This design was run with modified .lib files in place of the original ASAP7 PDK's. Gate delays, capacitances and power were changed (see the excerpt below), so these are not the results of the original ASAP7. The PDK's .lef, .gds and wire RC files are unchanged.

### src/rtl/hex_pkg.sv
// Shared types for the memory-side blocks: word address/data types and the
// data-port arbiter's state and requester encodings.
package hex_pkg;

  localparam int ADDR_W = 10;
  localparam int DATA_W = 32;

  typedef logic [ADDR_W-1:0] waddr_t;
  typedef logic [DATA_W-1:0] data_t;

  typedef enum logic [1:0] {
    ARB_S,
    LOCK_S,
    CSLOT_S
  } arb_state_t;

  typedef enum logic {
    REQ_CPU,
    REQ_LDR
  } arb_req_t;

endpackage

### src/rtl/arb_rsp_reg.sv
// Per-requester read-response register: captures memory read data on an
// accepted read and pulses rvalid for exactly one cycle afterwards.
module arb_rsp_reg
  import hex_pkg::*;
(
  input  logic  i_clk,
  input  logic  i_rst_n,
  input  logic  i_capture,
  input  data_t i_data,
  output logic  o_rvalid,
  output data_t o_rdata
);

  logic  r_rvalid;
  data_t r_rdata;

  always_ff @(posedge i_clk) begin
    if (!i_rst_n) begin
      r_rvalid <= 1'b0;
      r_rdata  <= '0;
    end else begin
      r_rvalid <= i_capture;
      if (i_capture) begin
        r_rdata <= i_data;
      end
    end
  end

  assign o_rvalid = r_rvalid;
  assign o_rdata  = r_rdata;

endmodule

### src/rtl/mem_port_arbiter.sv
// Two-requester (CPU / loader) arbiter for the memory data port with loader
// burst locking and forced CPU slots. Define HEX_ARB_ROUND_ROBIN_EN for round-robin ties in ARB.
module mem_port_arbiter
  import hex_pkg::*;
#(
  parameter int MAX_BURST = 8,
  parameter int CNT_W     = 4
) (
  input  logic   i_clk,
  input  logic   i_rst_n,
  input  logic   i_c_valid,
  input  logic   i_c_we,
  input  waddr_t i_c_addr,
  input  data_t  i_c_data,
  output logic   o_c_ready,
  output logic   o_c_rvalid,
  output data_t  o_c_rdata,
  input  logic   i_l_valid,
  input  logic   i_l_we,
  input  waddr_t i_l_addr,
  input  data_t  i_l_data,
  input  logic   i_l_lock,
  output logic   o_l_ready,
  output logic   o_l_rvalid,
  output data_t  o_l_rdata,
  output logic   o_m_valid,
  output logic   o_m_we,
  output waddr_t o_m_addr,
  output data_t  o_m_data,
  input  data_t  i_m_data
);

  localparam logic [CNT_W-1:0] MAX_CNT = CNT_W'(MAX_BURST);

  arb_state_t       r_state;
  arb_state_t       w_state_nxt;
  logic [CNT_W-1:0] r_cnt;
  logic [CNT_W-1:0] w_cnt_nxt;
  logic             w_c_gnt;
  logic             w_l_gnt;
  logic             w_cpu_first;

`ifdef HEX_ARB_ROUND_ROBIN_EN
  arb_req_t r_last;

  // Starts as "loader" so the first tie after reset goes to the CPU.
  always_ff @(posedge i_clk) begin
    if (!i_rst_n) begin
      r_last <= REQ_LDR;
    end else if (w_c_gnt) begin
      r_last <= REQ_CPU;
    end else if (w_l_gnt) begin
      r_last <= REQ_LDR;
    end
  end

  assign w_cpu_first = (r_last == REQ_LDR);
`else
  assign w_cpu_first = 1'b1;
`endif

  always_ff @(posedge i_clk) begin
    if (!i_rst_n) begin
      r_state <= ARB_S;
      r_cnt   <= '0;
    end else begin
      r_state <= w_state_nxt;
      r_cnt   <= w_cnt_nxt;
    end
  end

  always_comb begin
    w_c_gnt     = 1'b0;
    w_l_gnt     = 1'b0;
    w_state_nxt = r_state;
    w_cnt_nxt   = r_cnt;
    case (r_state)
      ARB_S: begin
        if (i_c_valid && (!i_l_valid || w_cpu_first)) begin
          w_c_gnt = 1'b1;
        end else if (i_l_valid) begin
          w_l_gnt = 1'b1;
          if (i_l_lock) begin
            w_state_nxt = LOCK_S;
            w_cnt_nxt   = CNT_W'(1);
          end
        end
      end
      LOCK_S: begin
        // The forced CPU slot is decided before any loader grant this cycle.
        if ((r_cnt == MAX_CNT) && i_c_valid) begin
          w_state_nxt = CSLOT_S;
        end else if (i_l_valid) begin
          w_l_gnt = 1'b1;
          if (i_l_lock) begin
            w_cnt_nxt = (r_cnt == MAX_CNT) ? r_cnt : r_cnt + 1'b1;
          end else begin
            w_state_nxt = ARB_S;
            w_cnt_nxt   = '0;
          end
        end else if (!i_l_lock) begin
          w_state_nxt = ARB_S;
          w_cnt_nxt   = '0;
        end
      end
      CSLOT_S: begin
        w_c_gnt     = i_c_valid;
        w_state_nxt = i_l_lock ? LOCK_S : ARB_S;
        w_cnt_nxt   = '0;
      end
      default: begin
        w_state_nxt = ARB_S;
        w_cnt_nxt   = '0;
      end
    endcase
    if (!i_rst_n) begin
      w_c_gnt = 1'b0;
      w_l_gnt = 1'b0;
    end
  end

  assign o_c_ready = w_c_gnt;
  assign o_l_ready = w_l_gnt;
  assign o_m_valid = w_c_gnt | w_l_gnt;
  assign o_m_we    = (w_c_gnt & i_c_we) | (w_l_gnt & i_l_we);
  assign o_m_addr  = w_l_gnt ? i_l_addr : i_c_addr;
  assign o_m_data  = w_l_gnt ? i_l_data : i_c_data;

  arb_rsp_reg u_c_rsp (
    .i_clk     (i_clk),
    .i_rst_n   (i_rst_n),
    .i_capture (w_c_gnt & ~i_c_we),
    .i_data    (i_m_data),
    .o_rvalid  (o_c_rvalid),
    .o_rdata   (o_c_rdata)
  );

  arb_rsp_reg u_l_rsp (
    .i_clk     (i_clk),
    .i_rst_n   (i_rst_n),
    .i_capture (w_l_gnt & ~i_l_we),
    .i_data    (i_m_data),
    .o_rvalid  (o_l_rvalid),
    .o_rdata   (o_l_rdata)
  );

endmodule

### config.mk
export PLATFORM = asap7
export DESIGN_NAME = mem_port_arbiter
export DESIGN_NICKNAME = d
export VERILOG_FILES = /design/src/rtl/hex_pkg.sv /design/src/rtl/arb_rsp_reg.sv /design/src/rtl/mem_port_arbiter.sv
export SDC_FILE = /design/constraint.sdc
export NUM_CORES = 1
export LEC_CHECK = 0
export ABC_AREA = 0
export BUFFER_PORTS_ARGS = -buffer_cell BUFx2_ASAP7_75t_R
export CAP_MARGIN = 20
export CORE_UTILIZATION = 48
export CORNER = TC
export DETAILED_ROUTE_END_ITERATION = 6
export PLACE_DENSITY = 0.8
export RECOVER_POWER = 25
export SLEW_MARGIN = 20
export SYNTH_ARGS = -nofsm -noshare
export SYNTH_HDL_FRONTEND = slang
export SYNTH_HIERARCHICAL = 1
export SYNTH_MINIMUM_KEEP_SIZE = 0
export SYNTH_SLANG_ARGS = --single-unit
export TC_NLDM_LIB_FILES = /design/modified/asap7sc7p5t_AO_RVT_TT_nldm_211120.lib /design/modified/asap7sc7p5t_INVBUF_RVT_TT_nldm_220122.lib /design/modified/asap7sc7p5t_OA_RVT_TT_nldm_211120.lib /design/modified/asap7sc7p5t_SIMPLE_RVT_TT_nldm_211120.lib /design/modified/asap7sc7p5t_SEQ_RVT_TT_nldm_220123.lib
### constraint.sdc
# times in ps, capacitances in fF
create_clock -name i_clk -period 440 [get_ports i_clk]
set_input_delay 88 -clock i_clk [delete_from_list [all_inputs] [get_ports i_clk]]
set_output_delay 88 -clock i_clk [all_outputs]
set_load 1 [all_outputs]
### asap7_excerpts/config.mk
# From asap7/config.mk (excerpt)
# The design's config.mk overrides what is set with ?=.
export DONT_USE_CELLS          = *x1p*_ASAP7* *xp*_ASAP7*
export DONT_USE_CELLS          += SDF* ICG*
export PLACE_DENSITY ?= 0.60
export MIN_ROUTING_LAYER       ?= M2
export MIN_CLK_ROUTING_LAYER   ?= M4
export MAX_ROUTING_LAYER       ?= M7
### asap7_excerpts/tech.lef
# From asap7/lef/asap7_tech_1x_201209.lef (excerpt)
LAYER M1
  TYPE ROUTING ;
  DIRECTION VERTICAL ;
  PITCH 0.036 ;
  WIDTH 0.018 ;
END M1
LAYER M2
  TYPE ROUTING ;
  DIRECTION HORIZONTAL ;
  WIDTH 0.018 ;
  PITCH 0.045 0.036 ;
END M2
LAYER M3
  TYPE ROUTING ;
  DIRECTION VERTICAL ;
  PITCH 0.036 ;
  WIDTH 0.018 ;
END M3
LAYER M4
  TYPE ROUTING ;
  DIRECTION HORIZONTAL ;
  PITCH 0.048 ;
  WIDTH 0.024 ;
END M4
LAYER M5
  TYPE ROUTING ;
  DIRECTION VERTICAL ;
  PITCH 0.048 ;
  WIDTH 0.024 ;
END M5
LAYER M6
  TYPE ROUTING ;
  DIRECTION HORIZONTAL ;
  PITCH 0.064 ;
  WIDTH 0.032 ;
END M6
LAYER M7
  TYPE ROUTING ;
  DIRECTION VERTICAL ;
  PITCH 0.064 ;
  WIDTH 0.032 ;
  TYPE ROUTING ;
  DIRECTION VERTICAL ;
END M7
# From asap7/lef/asap7sc7p5t_28_R_1x_220121a.lef (excerpt)
SITE asap7sc7p5t
  CLASS CORE ;
  SIZE 0.054 BY 0.270 ;
END asap7sc7p5t
### asap7_excerpts/setRC.tcl
# From asap7/setRC.tcl (excerpt)
# Resistance in kohm and capacitance in fF, per um of wire. Final timing uses extracted values instead.
set_layer_rc -layer M2 -resistance 4.62311E-02 -capacitance 1.84542E-01
set_layer_rc -layer M3 -resistance 3.63251E-02 -capacitance 1.53955E-01
set_layer_rc -layer M4 -resistance 2.03083E-02 -capacitance 1.89434E-01
set_layer_rc -layer M5 -resistance 1.93005E-02 -capacitance 1.71593E-01
set_layer_rc -layer M6 -resistance 1.18619E-02 -capacitance 1.76146E-01
set_layer_rc -layer M7 -resistance 1.25311E-02 -capacitance 1.47030E-01
set_wire_rc -signal -resistance 3.23151E-02 -capacitance 1.73323E-01
set_wire_rc -clock -resistance 5.13971E-02 -capacitance 1.44549E-01
### asap7_excerpts/modified/cells.lib
/* modified .lib (not the original values) */
/* An excerpt, not the whole library; the values are the modified ones that the flow read. Cells:
   for some kinds of gate, the type with the most instances after synthesis of run 1. It also covers
   part of the worst setup path after synthesis of run 1. Some of that path's arcs have their delay
   table, with only the index points near the path's slews and loads. Of an arc's conditions, only
   those that set its delay on the path are kept. Further tables are examples, with their first few
   index points only. Units and nominal conditions, the same in each file, are given once.
   Everything else is left out. */
/* /design/modified/asap7sc7p5t_AO_RVT_TT_nldm_211120.lib (modified) */
library (asap7sc7p5t_AO_RVT_TT_nldm_211120) {
  delay_model : table_lookup;
  capacitive_load_unit (1,ff);
  leakage_power_unit : "1pW";
  time_unit : "1ps";
  voltage_unit : "1V";
  input_threshold_pct_fall : 50;
  input_threshold_pct_rise : 50;
  nom_voltage : 0.7;
  output_threshold_pct_fall : 50;
  output_threshold_pct_rise : 50;
  slew_lower_threshold_pct_fall : 10;
  slew_lower_threshold_pct_rise : 10;
  slew_upper_threshold_pct_fall : 90;
  slew_upper_threshold_pct_rise : 90;
  lu_table_template (delay_template_7x7_x1) {
    variable_1 : input_net_transition;
    variable_2 : total_output_net_capacitance;
  }
  cell (AO21x2_ASAP7_75t_R) {
    area : 0.10206;
    leakage_power () {
      value : 154;
    }
    pin (Y) {
      direction : output;
      function : "(A1 * A2) + (B)";
      max_capacitance : 92.16;
      timing () {
        related_pin : "B";
        timing_sense : positive_unate;
        timing_type : combinational;
        when : "(!A1 * A2)";
        cell_fall (delay_template_7x7_x1) {
          index_1 ("5, 10");
          index_2 ("1.44, 2.88");
          values ( \
            "38.3081, 43.5692", \
            "40.2105, 45.4697" \
          );
        }
      }
    }
    pin (A1) {
      direction : input;
      capacitance : 0.617536;
      rise_capacitance : 0.617536;
      fall_capacitance : 0.60913;
    }
    pin (A2) {
      direction : input;
      capacitance : 0.634698;
      rise_capacitance : 0.634698;
      fall_capacitance : 0.634252;
    }
    pin (B) {
      direction : input;
      capacitance : 0.635415;
      rise_capacitance : 0.627379;
      fall_capacitance : 0.635415;
    }
  }
}
/* /design/modified/asap7sc7p5t_INVBUF_RVT_TT_nldm_220122.lib (modified) */
library (asap7sc7p5t_INVBUF_RVT_TT_nldm_211120) {
  lu_table_template (delay_template_7x7_x1) {
    variable_1 : input_net_transition;
    variable_2 : total_output_net_capacitance;
  }
  cell (BUFx2_ASAP7_75t_R) {
    area : 0.0729;
    leakage_power () {
      value : 180.082;
    }
    pin (Y) {
      direction : output;
      function : "A";
      max_capacitance : 92.16;
    }
    pin (A) {
      direction : input;
      capacitance : 0.641135;
      rise_capacitance : 0.641135;
      fall_capacitance : 0.641076;
    }
  }
  cell (BUFx3_ASAP7_75t_R) {
    area : 0.08748;
    pin (Y) {
      direction : output;
      function : "A";
      max_capacitance : 92.16;
      timing () {
        related_pin : "A";
        timing_sense : positive_unate;
        timing_type : combinational;
        cell_fall (delay_template_7x7_x1) {
          index_1 ("10, 20, 40");
          index_2 ("1.44, 2.88, 5.76");
          values ( \
            "15.583, 17.4814, 20.6751", \
            "18.7191, 20.6009, 23.7769", \
            "23.9943, 25.974, 29.2552" \
          );
        }
      }
    }
    pin (A) {
      direction : input;
      capacitance : 0.755508;
      rise_capacitance : 0.755508;
      fall_capacitance : 0.755479;
    }
  }
  cell (INVx1_ASAP7_75t_R) {
    area : 0.04374;
    leakage_power () {
      value : 70.0876;
    }
    pin (Y) {
      direction : output;
      function : "!A";
      max_capacitance : 46.08;
      timing () {
        related_pin : "A";
        timing_sense : negative_unate;
        timing_type : combinational;
        cell_fall (delay_template_7x7_x1) {
          index_1 ("20, 40, 80, 160");
          index_2 ("2.88, 5.76");
          values ( \
            "22.4501, 33.7903", \
            "29.9915, 42.7598", \
            "40.4999, 57.5138", \
            "54.1259, 77.7485" \
          );
        }
      }
    }
    pin (A) {
      direction : input;
      capacitance : 0.570334;
      rise_capacitance : 0.570334;
      fall_capacitance : 0.570075;
    }
  }
}
/* /design/modified/asap7sc7p5t_OA_RVT_TT_nldm_211120.lib (modified) */
library (asap7sc7p5t_OA_RVT_TT_nldm_211120) {
  lu_table_template (delay_template_7x7_x1) {
    variable_1 : input_net_transition;
    variable_2 : total_output_net_capacitance;
  }
  power_lut_template (power_template_7x7_x1) {
    variable_1 : input_transition_time;
    variable_2 : total_output_net_capacitance;
  }
  cell (OA21x2_ASAP7_75t_R) {
    area : 0.10206;
    leakage_power () {
      value : 225.834;
    }
    pin (Y) {
      direction : output;
      function : "(A1 * B) + (A2 * B)";
      max_capacitance : 92.16;
      internal_power () {
        related_pin : "B";
        when : "(!A1 * A2)";
        rise_power (power_template_7x7_x1) {
          index_1 ("5, 10, 20");
          index_2 ("1.44, 2.88, 5.76");
          values ( \
            "0.187079, 0.196119, 0.205292", \
            "0.183091, 0.191859, 0.201265", \
            "0.178583, 0.182643, 0.192859" \
          );
        }
      }
    }
    pin (A1) {
      direction : input;
      capacitance : 0.604606;
      rise_capacitance : 0.596388;
      fall_capacitance : 0.604606;
    }
    pin (A2) {
      direction : input;
      capacitance : 0.637531;
      rise_capacitance : 0.636477;
      fall_capacitance : 0.637531;
    }
    pin (B) {
      direction : input;
      capacitance : 0.624193;
      rise_capacitance : 0.624193;
      fall_capacitance : 0.615971;
    }
  }
  cell (OAI21x1_ASAP7_75t_R) {
    area : 0.11664;
    pin (Y) {
      direction : output;
      function : "(!A1 * !A2) + (!B)";
      max_capacitance : 46.08;
      timing () {
        related_pin : "A2";
        timing_sense : negative_unate;
        timing_type : combinational;
        cell_rise (delay_template_7x7_x1) {
          index_1 ("10, 20, 40");
          index_2 ("5.76, 11.52, 23.04");
          values ( \
            "26.3487, 45.071, 82.4461", \
            "28.6022, 47.2959, 84.7997", \
            "33.0916, 51.9401, 89.3785" \
          );
        }
      }
    }
    pin (A1) {
      direction : input;
      capacitance : 1.21252;
      rise_capacitance : 1.21252;
      fall_capacitance : 1.19578;
    }
    pin (A2) {
      direction : input;
      capacitance : 1.03822;
      rise_capacitance : 1.03822;
      fall_capacitance : 1.03814;
    }
    pin (B) {
      direction : input;
      capacitance : 1.36325;
      rise_capacitance : 1.36092;
      fall_capacitance : 1.36325;
    }
  }
}
/* /design/modified/asap7sc7p5t_SIMPLE_RVT_TT_nldm_211120.lib (modified) */
library (asap7sc7p5t_SIMPLE_RVT_TT_nldm_211120) {
  lu_table_template (delay_template_7x7_x1) {
    variable_1 : input_net_transition;
    variable_2 : total_output_net_capacitance;
  }
  power_lut_template (power_template_7x7_x1) {
    variable_1 : input_transition_time;
    variable_2 : total_output_net_capacitance;
  }
  cell (AND2x2_ASAP7_75t_R) {
    area : 0.08748;
    leakage_power () {
      value : 173.752;
    }
    pin (Y) {
      direction : output;
      function : "(A * B)";
      max_capacitance : 92.16;
      timing () {
        related_pin : "B";
        timing_sense : positive_unate;
        timing_type : combinational;
        cell_fall (delay_template_7x7_x1) {
          index_1 ("10, 20");
          index_2 ("1.44, 2.88, 5.76");
          values ( \
            "24.8375, 28.5714, 34.9254", \
            "29.247, 32.9567, 39.3282" \
          );
        }
      }
      internal_power () {
        related_pin : "B";
        rise_power (power_template_7x7_x1) {
          index_1 ("5, 10");
          index_2 ("1.44, 2.88");
          values ( \
            "0.182101, 0.190345", \
            "0.178584, 0.186737" \
          );
        }
      }
    }
    pin (A) {
      direction : input;
      capacitance : 0.425327;
      rise_capacitance : 0.425327;
      fall_capacitance : 0.413691;
    }
    pin (B) {
      direction : input;
      capacitance : 0.463163;
      rise_capacitance : 0.462902;
      fall_capacitance : 0.463163;
    }
  }
  cell (NAND2x1_ASAP7_75t_R) {
    area : 0.08748;
    leakage_power () {
      value : 76.6378;
    }
    pin (Y) {
      direction : output;
      function : "(!A) + (!B)";
      max_capacitance : 46.08;
      timing () {
        related_pin : "A";
        timing_sense : negative_unate;
        timing_type : combinational;
        cell_rise (delay_template_7x7_x1) {
          index_1 ("5, 10");
          index_2 ("0.72, 1.44, 2.88");
          values ( \
            "13.4902, 17.3437, 24.8596", \
            "15.7203, 19.7002, 27.1911" \
          );
        }
      }
    }
    pin (A) {
      direction : input;
      capacitance : 1.17832;
      rise_capacitance : 1.17832;
      fall_capacitance : 1.13523;
    }
    pin (B) {
      direction : input;
      capacitance : 1.17849;
      rise_capacitance : 1.17672;
      fall_capacitance : 1.17849;
    }
  }
  cell (NOR2x1_ASAP7_75t_R) {
    area : 0.08748;
    leakage_power () {
      value : 117.35;
    }
    pin (Y) {
      direction : output;
      function : "(!A * !B)";
      max_capacitance : 46.08;
      timing () {
        related_pin : "A";
        timing_sense : negative_unate;
        timing_type : combinational;
        cell_rise (delay_template_7x7_x1) {
          index_1 ("5, 10, 20");
          index_2 ("0.72, 1.44, 2.88");
          values ( \
            "14.3391, 18.6737, 27.2131", \
            "16.6621, 21.031, 29.6147", \
            "20.3504, 25.2119, 33.8417" \
          );
        }
      }
    }
    pin (A) {
      direction : input;
      capacitance : 1.15156;
      rise_capacitance : 1.1083;
      fall_capacitance : 1.15156;
    }
    pin (B) {
      direction : input;
      capacitance : 1.16976;
      rise_capacitance : 1.16976;
      fall_capacitance : 1.16692;
    }
  }
  cell (OR3x1_ASAP7_75t_R) {
    area : 0.08748;
    leakage_power () {
      value : 116.568;
    }
    pin (Y) {
      direction : output;
      function : "(A) + (B) + (C)";
      max_capacitance : 46.08;
    }
    pin (A) {
      direction : input;
      capacitance : 0.656575;
      rise_capacitance : 0.656575;
      fall_capacitance : 0.654247;
    }
    pin (B) {
      direction : input;
      capacitance : 0.613899;
      rise_capacitance : 0.601335;
      fall_capacitance : 0.613899;
    }
    pin (C) {
      direction : input;
      capacitance : 0.614216;
      rise_capacitance : 0.60048;
      fall_capacitance : 0.614216;
    }
  }
  cell (OR5x1_ASAP7_75t_R) {
    area : 0.11664;
    pin (Y) {
      direction : output;
      function : "(A) + (B) + (C) + (D) + (E)";
      max_capacitance : 46.08;
      timing () {
        related_pin : "A";
        timing_sense : positive_unate;
        timing_type : combinational;
        cell_fall (delay_template_7x7_x1) {
          index_1 ("10, 20, 40, 80");
          index_2 ("1.44, 2.88");
          values ( \
            "45.0811, 52.8597", \
            "47.3041, 55.072", \
            "52.8983, 60.6406", \
            "62.8306, 70.7371" \
          );
        }
      }
    }
    pin (A) {
      direction : input;
      capacitance : 0.573494;
      rise_capacitance : 0.573494;
      fall_capacitance : 0.57198;
    }
    pin (B) {
      direction : input;
      capacitance : 0.52133;
      rise_capacitance : 0.508553;
      fall_capacitance : 0.52133;
    }
    pin (C) {
      direction : input;
      capacitance : 0.519487;
      rise_capacitance : 0.506343;
      fall_capacitance : 0.519487;
    }
    pin (D) {
      direction : input;
      capacitance : 0.520186;
      rise_capacitance : 0.507316;
      fall_capacitance : 0.520186;
    }
    pin (E) {
      direction : input;
      capacitance : 0.561598;
      rise_capacitance : 0.547795;
      fall_capacitance : 0.561598;
    }
  }
}
/* /design/modified/asap7sc7p5t_SEQ_RVT_TT_nldm_220123.lib (modified) */
library (asap7sc7p5t_SEQ_RVT_TT_nldm_220123) {
  lu_table_template (delay_template_7x7) {
    variable_1 : input_net_transition;
    variable_2 : total_output_net_capacitance;
  }
  power_lut_template (passive_power_template_7x1) {
    variable_1 : input_transition_time;
  }
  cell (DFFHQNx1_ASAP7_75t_R) {
    area : 0.2916;
    leakage_power () {
      value : 323.929;
    }
    pin (QN) {
      direction : output;
      function : "IQN";
      max_capacitance : 46.08;
      timing () {
        related_pin : "CLK";
        timing_sense : non_unate;
        timing_type : rising_edge;
        cell_rise (delay_template_7x7) {
          index_1 ("5, 10, 20");
          index_2 ("1.44, 2.88");
          values ( \
            "70.3916, 81.1851", \
            "72.746, 83.5418", \
            "77.1792, 87.9738" \
          );
        }
      }
    }
    pin (CLK) {
      direction : input;
      capacitance : 0.479483;
      rise_capacitance : 0.479212;
      fall_capacitance : 0.479483;
      internal_power () {
        when : "(!D * !QN)";
        fall_power (passive_power_template_7x1) {
          index_1 ("5, 10");
          values ( \
            "0.499238, 0.496252" \
          );
        }
      }
    }
    pin (D) {
      direction : input;
      capacitance : 0.56441;
      rise_capacitance : 0.56441;
      fall_capacitance : 0.561263;
    }
    ff (IQN,IQNN) {
      clocked_on : "CLK";
      next_state : "!D";
    }
  }
}
# results with the modified .lib
Use of the excerpt's cells after synthesis of run 1 --
Cells by type:
- AND2x2 | count 95, area 8.311 um^2
- INVx1 | count 74, area 3.237 um^2
- DFFHQNx1 | count 72, area 20.995 um^2
- OA21x2 | count 66, area 6.736 um^2
- NOR2x1 | count 65, area 5.686 um^2
- AO21x2 | count 30, area 3.062 um^2
- BUFx2 | count 13, area 0.948 um^2
- OAI21x1 | count 4, area 0.467 um^2
- BUFx3 | count 3, area 0.262 um^2
- NAND2x1 | count 3, area 0.262 um^2
- OR3x1 | count 3, area 0.262 um^2
- OR5x1 | count 1, area 0.117 um^2
- types not in the excerpt (14) | count 65, area 9.258 um^2
- all cells | count 494, area 59.603 um^2

Cell delays on the worst setup path before layout of run 1 --
Ideal clock, no wire load.
Start of the path: path kind register to output, clock arrival at the launching flip-flop 0.0 ps
Arcs:
- DFFHQNx1 | arc CLK->QN, edge in and out rise->rise, input slew 0.0 ps, load capacitance 2.30 fF, arc delay 74.5 ps
- INVx1 | arc A->Y, edge in and out rise->fall, input slew 43.8 ps, load capacitance 2.98 fF, arc delay 31.4 ps
- OR5x1 | arc A->Y, edge in and out fall->fall, input slew 35.7 ps, load capacitance 1.45 fF, arc delay 51.8 ps
- OAI21x1 | arc A2->Y, edge in and out fall->rise, input slew 23.4 ps, load capacitance 6.61 fF, arc delay 32.1 ps
- INVx4 | arc A->Y, edge in and out rise->fall, input slew 60.1 ps, load capacitance 6.03 fF, arc delay 25.2 ps
- BUFx3 | arc A->Y, edge in and out fall->fall, input slew 28.4 ps, load capacitance 4.63 fF, arc delay 24.8 ps
- AND2x2 | arc B->Y, edge in and out fall->fall, input slew 13.1 ps, load capacitance 0.64 fF, arc delay 24.1 ps
- AO21x2 | arc B->Y, edge in and out fall->fall, input slew 8.9 ps, load capacitance 1.00 fF, arc delay 38.2 ps
At the end point: arrival time 302.1 ps, data required time 352.0 ps, path slack 49.9 ps

# results with the modified .lib
==> out/results.tsv, run 1 <==
stage	metric	value	unit
worst_setup_path	r2r_setup_slack	33	ps
global_route	grt_pass1_vias	4706	
drt	drcViolationCount	0	
place	io_buffers	234	
synthesis	synth_most_common_cell	AND2x2	
sta	clock_skew	2.72	ps
drt	drt_pass1_iterations	4	
synthesis	synth_area_per_cell	0.121	um2
worst_setup_path	worst_r2r_endpoint	u_l_rsp/o_rdata[18]	
place	place_area	75.4	um2
drt	viasPerCell	5.81	
clocking	clk_path_buf_depth	2	
run_status	violations	negative setup slack	
clocking	cts_tree	built	
sta	hold_viol_final	0	
clocking	cts.clk_slew.worst_paths	19	ps
sta	worstMarginPinSlew	173	ps
finish	synthToLayoutAreaGrowth	31.3	%
place	gp_congestion	0.602	
synthesis	synth_commonest_cells	95 x AND2x2, 74 x INVx1, 72 x DFFHQNx1, 66 x OA21x2, 65 x NOR2x1	
floorplanning	top_level_ports	235	
worst_setup_path	rr_startpoint	r_cnt[1]	
finish	utilization	65.4	%
drt	wl_per_cell	1.84	um
sta	maxSlewHeadroom	45.8	%
sta	post-route-period-util	103	%
global_route	grtUsageTotal	10.5	%
clocking	h-tree-depth	3	
global_route	grt_first_pass_wirelength	2.34	mm
synthesis	ys_seq_area_share	35.2	%
worst_setup_path	critPathKind	reg -> out	
worst_setup_path	cp.arrival	365	ps
run	maxCapViolations	0	
sta	grt_setup_unrepaired	yes	
global_route	grt_overflow_total	0	
sta	max_freq	2.21	GHz
power	power.leakage	109	nW
worst_setup_path	worstSetupStartpointType	register	
finish	antennaDiodeCount	0	
floorplanning	die_x	13.1	um
clocking	ctsHoldBuffers	0	
sta	setup_slack	-13.5	ps
synthesis	synth_top_cells_by_area	DFFHQNx1 35%, AND2x2 14%, OA21x2 11%	
drt	antenna_left	0	
finish	design_area	78.2	um2
drt	finalWirelength	1.48	mm
power	peakVddDrop	3.61	mV
floorplanning	coreArea	120	um2
run_status	outcome	finished with violations	
floorplanning	die_area	173	um2
worst_setup_path	endpoint	o_m_data[10]	
synthesis	yosysWarningCount	34	
synthesis	syn_area	59.6	um2
synthesis	ys.flop_type	DFFHQNx1	
synthesis	synth_nets	617	
sta	maxSlewViolCount	0	
clocking	clock_latency	54	ps
floorplanning	initial_core_util	49.9	%
sta	setup_viol	42	
synthesis	synth_seq_cells	72	
finish	drive_above_1_share	65.8	%
worst_setup_path	setup.worst_path.end_class	primary output	
worst_setup_path	startpoint	r_cnt[1]	
floorplanning	row_count	40	
global_route	grt_max_degree	73	
floorplanning	dieHeight	13.1	um
finish	fin_nets	844	
worst_setup_path	crit_fanout	23	
worst_setup_path	crit_required	352	ps
power	p_per_area	5330	nW/um2
synthesis	synth_cells	494	
drt	via_count	4686	
synthesis	yosysTopAreaCellShare	35.2	%
synthesis	yosys.area.top_type	DFFHQNx1	
synthesis	synthArstFlopShare	0	%
clocking	cts-buffers-inserted	9	
place	hpwl	1.20	mm
synthesis	synth_cell_types	26	
drt	drtIter0Drc	46	
power	total_power	0.417	mW
sta	period_needed	453	ps
clocking	cts_sinks	72	
min_path	hp-class	in -> reg	
worst_setup_path	reg2regPathDepth	9	
min_path	min_from	i_l_lock	
clocking	cts_root_buf	BUFx4	
==> layout by cell type, fill, tap and decap left out <==
master / synthesis / layout
AND2x2: 95 / 94
AND2x4: 18 / 19
AND3x1: 3 / 3
AND4x1: 3 / 3
AO21x1: 15 / 15
AO21x2: 30 / 30
AO22x1: 2 / 2
AOI21x1: 1 / 1
BUFx10: 0 / 1
BUFx2: 13 / 234
BUFx24: 0 / 2
BUFx3: 3 / 5
BUFx4: 0 / 9
BUFx6f: 1 / 4
BUFx8: 0 / 1
DFFHQNx1: 72 / 72
INVx1: 74 / 75
INVx11: 0 / 1
INVx2: 1 / 1
INVx4: 1 / 4
NAND2x1: 3 / 3
NOR2x1: 65 / 65
OA211x2: 4 / 4
OA21x2: 66 / 66
OA22x2: 1 / 1
OAI21x1: 4 / 4
OAI22x1: 1 / 1
OR2x2: 2 / 2
OR3x1: 3 / 3
OR5x1: 1 / 1
==> where the power goes <==
| part | internal (mW) | total [mW] | switching [mW] |
|---|---|---|---|
| clock network | 0.0763 | 0.149 | 0.0728 |
| logic | 0.0510 | 0.0895 | 0.0384 |
| registers | 0.175 | 0.178 | 0.00394 |
==> cells by family after synthesis <==
group,synth area share (%)
flops,35.2
simple gates,30.2
buf+inv,13.2
compound gates,21.3
==> per-stage QoR <==
| step | hold WS, ps | cells | TNS [ps] | worst slack (ps) |
|---|---|---|---|---|
| detailed placement | 92.4 | 785 | -0.713 | -0.713 |
| CTS | 52.2 | 806 | -354 | -11.8 |
| finish | 54.5 | 806 | -418 | -13.5 |
| floorplan | 85.4 | 494 | 0 | 49.9 |
| global placement | 92.5 | 785 | 0 | 9.03 |
| global route | 51.4 | 806 | -1105 | -29.1 |
==> worst min path at each step <==
stage | to | cells past startpoint
6_report | r_state[0] | 2
5_1_grt | r_state[0] | 2
4_1_cts | r_state[0] | 2
3_5_place_dp | u_c_rsp/o_rdata[21] | 2
3_3_place_gp | u_c_rsp/o_rdata[21] | 2
2_1_floorplan | u_c_rsp/o_rdata[29] | 1
==> what timing repair did <==
| action | in CTS | in global routing |
|---|---|---|
| gates resized for setup | 10 | 4 |
| setup buffers | 3 | 0 |
| setup endpoints to repair | 43 | 43 |
| pin swaps | 9 | 2 |
| endpoints found under the hold margin | 0 | 0 |
| cloned | 2 | 0 |
==> worst max-delay path, cell delays in order, from the launching register on <==
cell      delay, ps
DFFHQNx1         87
INVx1            23
OR5x1            55
OAI21x1          17
BUFx6f           23
INVx11           14
AND2x2           28
AO21x2           40
BUFx2            20
==> registers in the layout (all words and copies together) (netlist names) <==
signal / flops
u_l_rsp/o_rvalid: 1
u_l_rsp/o_rdata: 32
u_c_rsp/o_rvalid: 1
r_state: 2
u_c_rsp/o_rdata: 32
r_cnt: 4
==> per-layer routing <==
layer / global-route usage, % / vias to the layer above / wire (um)
M6: 0 / 0 / 0
M3: 19.7 / 350 / 662
M2: 19.7 / 2259 / 515
M1: - / 1981 / -
M4: 8.14 / 94 / 231
M7: 0 / - / 0
M5: 4.33 / 2 / 74
==> cell type report <==
cell class | count | area, um2
Fill cell | 666 | 41.3
Multi-Input combinational cell | 317 | 30.8
Sequential cell | 72 | 21.0
Timing Repair Buffer | 243 | 18.4
Inverter | 76 | 3.48
Tap cell | 80 | 2.33
Clock buffer | 13 | 1.82
Clock inverter | 3 | 0.219
Timing Repair inverter | 2 | 0.175
No activity file was read; power rests on OpenSTA's default activity.
==> run 2, diff against run 1 <==
- ABC_AREA: 0 -> 1
- CORE_UTILIZATION: 48 -> 50
- PLACE_DENSITY: 0.8 -> 0.79
# results with the modified .lib
==> run 2 against run 1 <==
Against the previous run: the run now ends clean; sequential power hardly changed; global-route usage is 0.88 points lower; sequential share of layout area is 3.9 points lower; critical path depth is 2 higher; via count is 15% higher; non-clock buffer count is 14 higher.
==> out/results.tsv, run 2 <==
stage	metric	value	unit
sta	timing.hold.ws	62.3	ps
synthesis	synthArstFlopShare	0	%
worst_setup_path	cpMostUsedCell	NAND2x2	
synthesis	ys.flop_type	DFFHQNx1	
global_route	grt_max_degree	66	
global_route	grt_first_pass_wirelength	2.43	mm
worst_setup_path	path_cells	INVx4 -> NAND2x2 -> OR3x2 -> INVx2 -> OAI21x1 -> NAND2x2 -> BUFx6f -> BUFx12 -> NAND2x1 -> BUFx2	
drt	drcViolationCount	0	
synthesis	synth-adder-area-share	0	%
finish	fin_nets	987	
sta	setup_viol	0	
worst_setup_path	crit_required	352	ps
finish	final_cell_mix	224 x BUFx2, 161 x OAI21x1, 128 x INVx1, 71 x DFFHQNx1, 66 x INVx2	
drt	via_count	5400	
clocking	clock_latency	55	ps
clocking	ctsHoldBuffers	0	
finish	utilization	64.6	%
synthesis	synth_commonest_cells	161 x OAI21x1, 130 x INVx1, 72 x DFFHQNx1, 66 x INVx2, 65 x NOR2x1	
sta	max_freq	2.28	GHz
drt	viasPerCell	5.64	
clocking	cts_tree	built	
finish	antennaDiodeCount	0	
finish	design_area	91.6	um2
synthesis	yosysWarningCount	34	
place	place_area	86.9	um2
floorplanning	coreArea	142	um2
sta	period_needed	439	ps
synthesis	synth-simple-area-share	22.5	%
drt	antenna_left	0	
worst_setup_path	reg2regPathDepth	9	
synthesis	yosysTopAreaCellShare	29.2	%
global_route	gr-usage-m4	7.42	%
worst_setup_path	cp.arrival	351	ps
synthesis	yosys.area.top_type	DFFHQNx1	
floorplanning	die_x	14.0	um
floorplanning	row_count	44	
worst_setup_path	critPathKind	reg -> out	
floorplanning	initial_core_util	50.8	%
global_route	grtUsageTotal	9.62	%
worst_setup_path	cp_slowest_cell	DFFHQNx1	
floorplanning	die_area	196	um2
min_path	min_from	i_rst_n	
worst_setup_path	r2r_setup_slack	61	ps
finish	fillers	820	
sta	worstMarginPinSlew	181	ps
floorplanning	dieHeight	14.0	um
drt	m2_length	527	um
synthesis	synth_most_common_cell	OAI21x1	
worst_setup_path	worst_r2r_endpoint	u_l_rsp/o_rdata[17]	
clocking	cts.clk_slew.worst_paths	21	ps
synthesis	synth_cells	633	
drt	wl_per_cell	1.58	um
finish	synthToLayoutAreaGrowth	27.3	%
synthesis	synth_seq_cells	72	
worst_setup_path	endpoint	o_m_valid	
place	hpwl	1.17	mm
drt	drtIter0Drc	91	
run	maxCapViolations	0	
worst_setup_path	worstSetupStartpointType	register	
synthesis	synth_top_cells_by_area	DFFHQNx1 29%, OAI21x1 26%, INVx1 7.9%	
sta	grt_setup_unrepaired	yes	
sta	maxSlewViolCount	0	
sta	post-route-period-util	99.7	%
power	peakVddDrop	1.73	mV
clocking	cts_sinks	72	
synthesis	synth_compound_area_share	26.9	%
place	gp_congestion	0.602	
drt	wl_m4	241	um
floorplanning	top_level_ports	235	
global_route	grt_overflow_total	0	
place	pre_cts_ws	37.1	ps
synthesis	synth_comb_area_leader	compound AO/OA/AOI/OAI gates	
global_route	grtUsagem3	16.5	%
power	power.leakage	122	nW
clocking	cts-buffers-inserted	9	
drt	finalWirelength	1.51	mm
global_route	grt.busiest_layer	M2	
synthesis	synth_cell_types	24	
finish	fin_cells	957	
run_status	outcome	completed	
power	total_power	0.430	mW
synthesis	synth_area_per_cell	0.114	um2
sta	clock_skew	3.36	ps
sta	setup_slack	1.35	ps
synthesis	ys_seq_area_share	29.2	%
sta	setup-tns-final	0	ps
worst_setup_path	startpoint	r_cnt[3]	
sta	hold_viol_final	0	
min_path	hp-class	in -> reg	
clocking	cts_root_buf	BUFx4	
worst_setup_path	setup.worst_path.end_class	primary output	
clocking	h-tree-depth	3	
clocking	clk_path_buf_depth	2	
drt	route.m3.wl	614	um
finish	drive_above_1_share	48.7	%
synthesis	syn_area	72.0	um2
power	p_per_area	4690	nW/um2
worst_setup_path	rr_startpoint	r_cnt[0]	
worst_setup_path	crit_fanout	6	
global_route	grt_pass1_vias	5344	
sta	maxSlewHeadroom	43.5	%
synthesis	synth_nets	756	
drt	drt_pass1_iterations	4	
synthesis	synthXorXnorAreaFrac	0.223	%
global_route	m2_usage	18.8	%
place	io_buffers	234	
worst_setup_path	slowest_delay	89	ps
finish	layout.cells.most_common	BUFx2	
place	dp.cells	925	
run 2: where the power goes:
part           internal, mW  total [mW]  switching [mW]
registers             0.175       0.179         0.00408
clock network        0.0580       0.135          0.0770
logic                0.0527       0.116          0.0634
run 2: cell type report:
cell class	count	area, um2	share of cell area, %
clock inverter	4	0.846	0.923
inverter	197	9.68	10.6
multi-input combinational	327	35.7	39.0
tap	88	2.57	2.80
timing repair buffer	257	20.4	22.3
sequential	72	21.0	22.9
clock buffer	12	1.39	1.51
run 2: critical path, delay by kind of cell (launching register included):
family	cells	cell delay, ps
compound gates	1	18
buf+inv	5	99
flops	1	89
simple gates	4	87
run 2: worst min-delay path by stage:
stage	to	slack [ps]	cells after the start
6_report	r_cnt[1]	62	3
5_1_grt	u_l_rsp/o_rdata[13]	60	3
4_1_cts	u_l_rsp/o_rdata[13]	58	3
3_5_place_dp	u_c_rsp/o_rdata[31]	95	3
3_3_place_gp	u_c_rsp/o_rdata[22]	95	3
2_1_floorplan	u_c_rsp/o_rdata[0]	90	3
run 2: kinds of logic (layout without fill, tap and decap cells):
group                  after synthesis  count (layout)
AND/OR/NAND/NOR                    160             160
XOR/XNOR                             1               1
flip-flops                          72              72
buffers and inverters              234             470
AO/OA/AOI/OAI                      166             166
run 2: routing by layer:
layer | up-vias | part of all wire (%)
M3 | 344 | 41
M4 | 128 | 16
M6 | 0 | 0
M5 | 0 | 8.5
M7 | - | 0
M1 | 2310 | -
M2 | 2618 | 35
run 2: repair_timing:
item / in CTS / in global routing
endpoints found under the hold margin: 0 / 0
gates resized for setup: 22 / 14
cloned: 6 / 1
pin swaps: 4 / 4
setup endpoints to repair: 45 / 45
setup buffers: 7 / 2
==> run 3, diff against run 2 <==
==> constraint.sdc (replaced) <==
# times in ps, capacitances in fF
create_clock -name i_clk -period 440 [get_ports i_clk]
set_input_delay 66 -clock i_clk [delete_from_list [all_inputs] [get_ports i_clk]]
set_output_delay 66 -clock i_clk [all_outputs]
set_load 1 [all_outputs]
# results with the modified .lib
==> run 3 against run 2 <==
Against the previous run: the run now ends with negative setup slack unresolved; highest routed layer unchanged; first-iteration DRC count up 3.3%; register-to-register slack better by 11 ps; sequential cell count is the same; worst setup slack got worse by 6.4 ps; critical endpoint is now o_m_addr[8]; final cell count shrank 0.31%; critical path type unchanged; sequential power barely moved; clock skew grew 0.53 ps; global-route usage is 0.30 points lower; via count decreased by 0.35%; largest cell class unchanged; sequential share of layout area rose by 0.33 points; clock-buffer cell count down 1.
==> out/results.tsv, run 3 (synthesized netlist as in run 2, its figures left out) <==
stage	metric	value	unit
run_status	outcome	finished with violations	
run_status	violations	negative setup slack	
clocking	cts.clk_slew.worst_paths	22	ps
worst_setup_path	crit_required	374	ps
power	internal_power	0.276	mW
finish	fin_nets	984	
sta	maxSlewHeadroom	34.6	%
power	p_seq_share	42.7	%
sta	clock_skew	3.89	ps
sta	hold_viol_final	0	
drt	viasPerCell	5.64	
drt	drtIter0Drc	94	
worst_setup_path	critPathKind	reg -> out	
worst_setup_path	cp.arrival	379	ps
clocking	ctsHoldBuffers	0	
sta	maxSlewViolCount	0	
finish	layout.cells.most_common	BUFx2	
run	maxCapViolations	0	
floorplanning	row_count	44	
worst_setup_path	worstSetupStartpointType	register	
sta	grt_setup_unrepaired	yes	
clocking	clk_path_buf_depth	2	
clocking	cts-buffers-inserted	9	
worst_setup_path	startpoint	r_cnt[3]	
floorplanning	dieHeight	14.0	um
drt	drt_pass1_iterations	3	
finish	final_cell_mix	233 x BUFx2, 161 x OAI21x1, 130 x INVx1, 71 x DFFHQNx1, 66 x INVx2	
global_route	grt_overflow_total	0	
sta	setup_slack	-5.06	ps
drt	antenna_left	0	
sta	worstMarginPinSlew	209	ps
sta	timing.hold.ws	29.6	ps
clocking	cts_root_buf	BUFx4	
power	power.leakage	118	nW
power	p_clk_share	30.4	%
power	sw_frac_of_total	34.0	%
sta	period_needed	445	ps
power	p_per_area	4630	nW/um2
sta	setup_viol	16	
floorplanning	die_area	196	um2
clocking	cts_sinks	72	
place	io_buffers	234	
finish	antennaDiodeCount	0	
drt	wl_per_cell	1.52	um
worst_setup_path	rr_startpoint	r_cnt[3]	
floorplanning	die_x	14.0	um
drt	via_count	5381	
global_route	grt_pass1_vias	5300	
sta	post-route-period-util	101	%
min_path	min_from	i_rst_n	
global_route	grt_first_pass_wirelength	2.40	mm
power	power_switching	0.142	mW
finish	synthToLayoutAreaGrowth	25.5	%
finish	design_area	90.3	um2
global_route	grt_max_degree	66	
finish	utilization	63.7	%
worst_setup_path	setup.worst_path.end_class	primary output	
clocking	h-tree-depth	3	
power	total_power	0.418	mW
global_route	grtUsageTotal	9.32	%
finish	drive_above_1_share	48.3	%
clocking	cts_tree	built	
floorplanning	coreArea	142	um2
power	combPwrFrac	26.9	%
floorplanning	initial_core_util	50.8	%
place	place_area	87.3	um2
clocking	clock_latency	54	ps
min_path	hp-class	in -> reg	
drt	finalWirelength	1.45	mm
sta	max_freq	2.25	GHz
worst_setup_path	crit_fanout	42	
place	hpwl	1.19	mm
floorplanning	top_level_ports	235	
place	gp_congestion	0.600	
drt	drcViolationCount	0	
sta	setup-tns-final	-32.2	ps
power	peakVddDrop	1.91	mV
run 3: cell types whose count changed in the layout (fill, tap and decap cells not counted), moves of 2 or more:
cell	before	now
BUFx10	2	0
BUFx12	2	0
BUFx12f	2	0
BUFx2	224	233
BUFx3	20	16
BUFx4f	3	0
INVx1	128	130
run 3: routing by layer:
layer  GRT usage, %  routed length (um)
M7                0                   0
M6                0                   0
M5             4.58                 118
M4             7.09                 240
M3             16.3                 604
M2             18.4                 490
run 3: stage by stage:
step	setup WS [ps]	std cells
after floorplan	87.9	633
after detailed placement	53.0	930
after global routing	-4.52	954
after CTS	3.50	948
after global placement	56.9	930
final	-5.06	954
run 3: critical path: stages (launching register included):
cell and delay, ps:
DFFHQNx1 90, INVx4 23, NAND2x2 16, OR3x2 47, INVx2 13, OAI21x1 16
INVx2 20, BUFx16f 22, OAI21x1 21, OAI21x1 9, BUFx2 16
run 3: final timing paths:
kind / endpoint / slack [ps] / depth (start not counted)
setup / recovery: o_m_addr[8] / -5 / 10
hold / removal: r_cnt[1] / 30 / 3
setup reg to reg: u_l_rsp/o_rdata[17] / 72 / 10
hold reg to reg: u_l_rsp/o_rdata[27] / 95 / 3
run 3: power groups by stage:
| stage | clock [mW] | combinational (mW) | sequential (mW) |
|---|---|---|---|
| global placement | 0 | 0.111 | 0.186 |
| CTS | 0.131 | 0.112 | 0.179 |
| detailed placement | 0 | 0.111 | 0.186 |
| floorplan | 0 | 0.0758 | 0.185 |
| global route | 0.136 | 0.119 | 0.179 |
| finish | 0.127 | 0.113 | 0.179 |
run 3: repair_timing:
item / 4_1_cts / 5_1_grt
gates resized for setup: 2 / 3
pin swaps: 0 / 5
setup endpoints to repair: 34 / 43
setup buffers: 2 / 6
run 3: cell type report:
| cell class | count | area (um2) |
|---|---|---|
| Clock inverter | 5 | 0.889 |
| Fill cell | 852 | 51.5 |
| Timing Repair Buffer | 254 | 19.3 |
| Sequential cell | 72 | 21.0 |
| Clock buffer | 11 | 1.21 |
| Tap cell | 88 | 2.57 |
| Inverter | 197 | 9.65 |
| Multi-Input combinational cell | 327 | 35.7 |
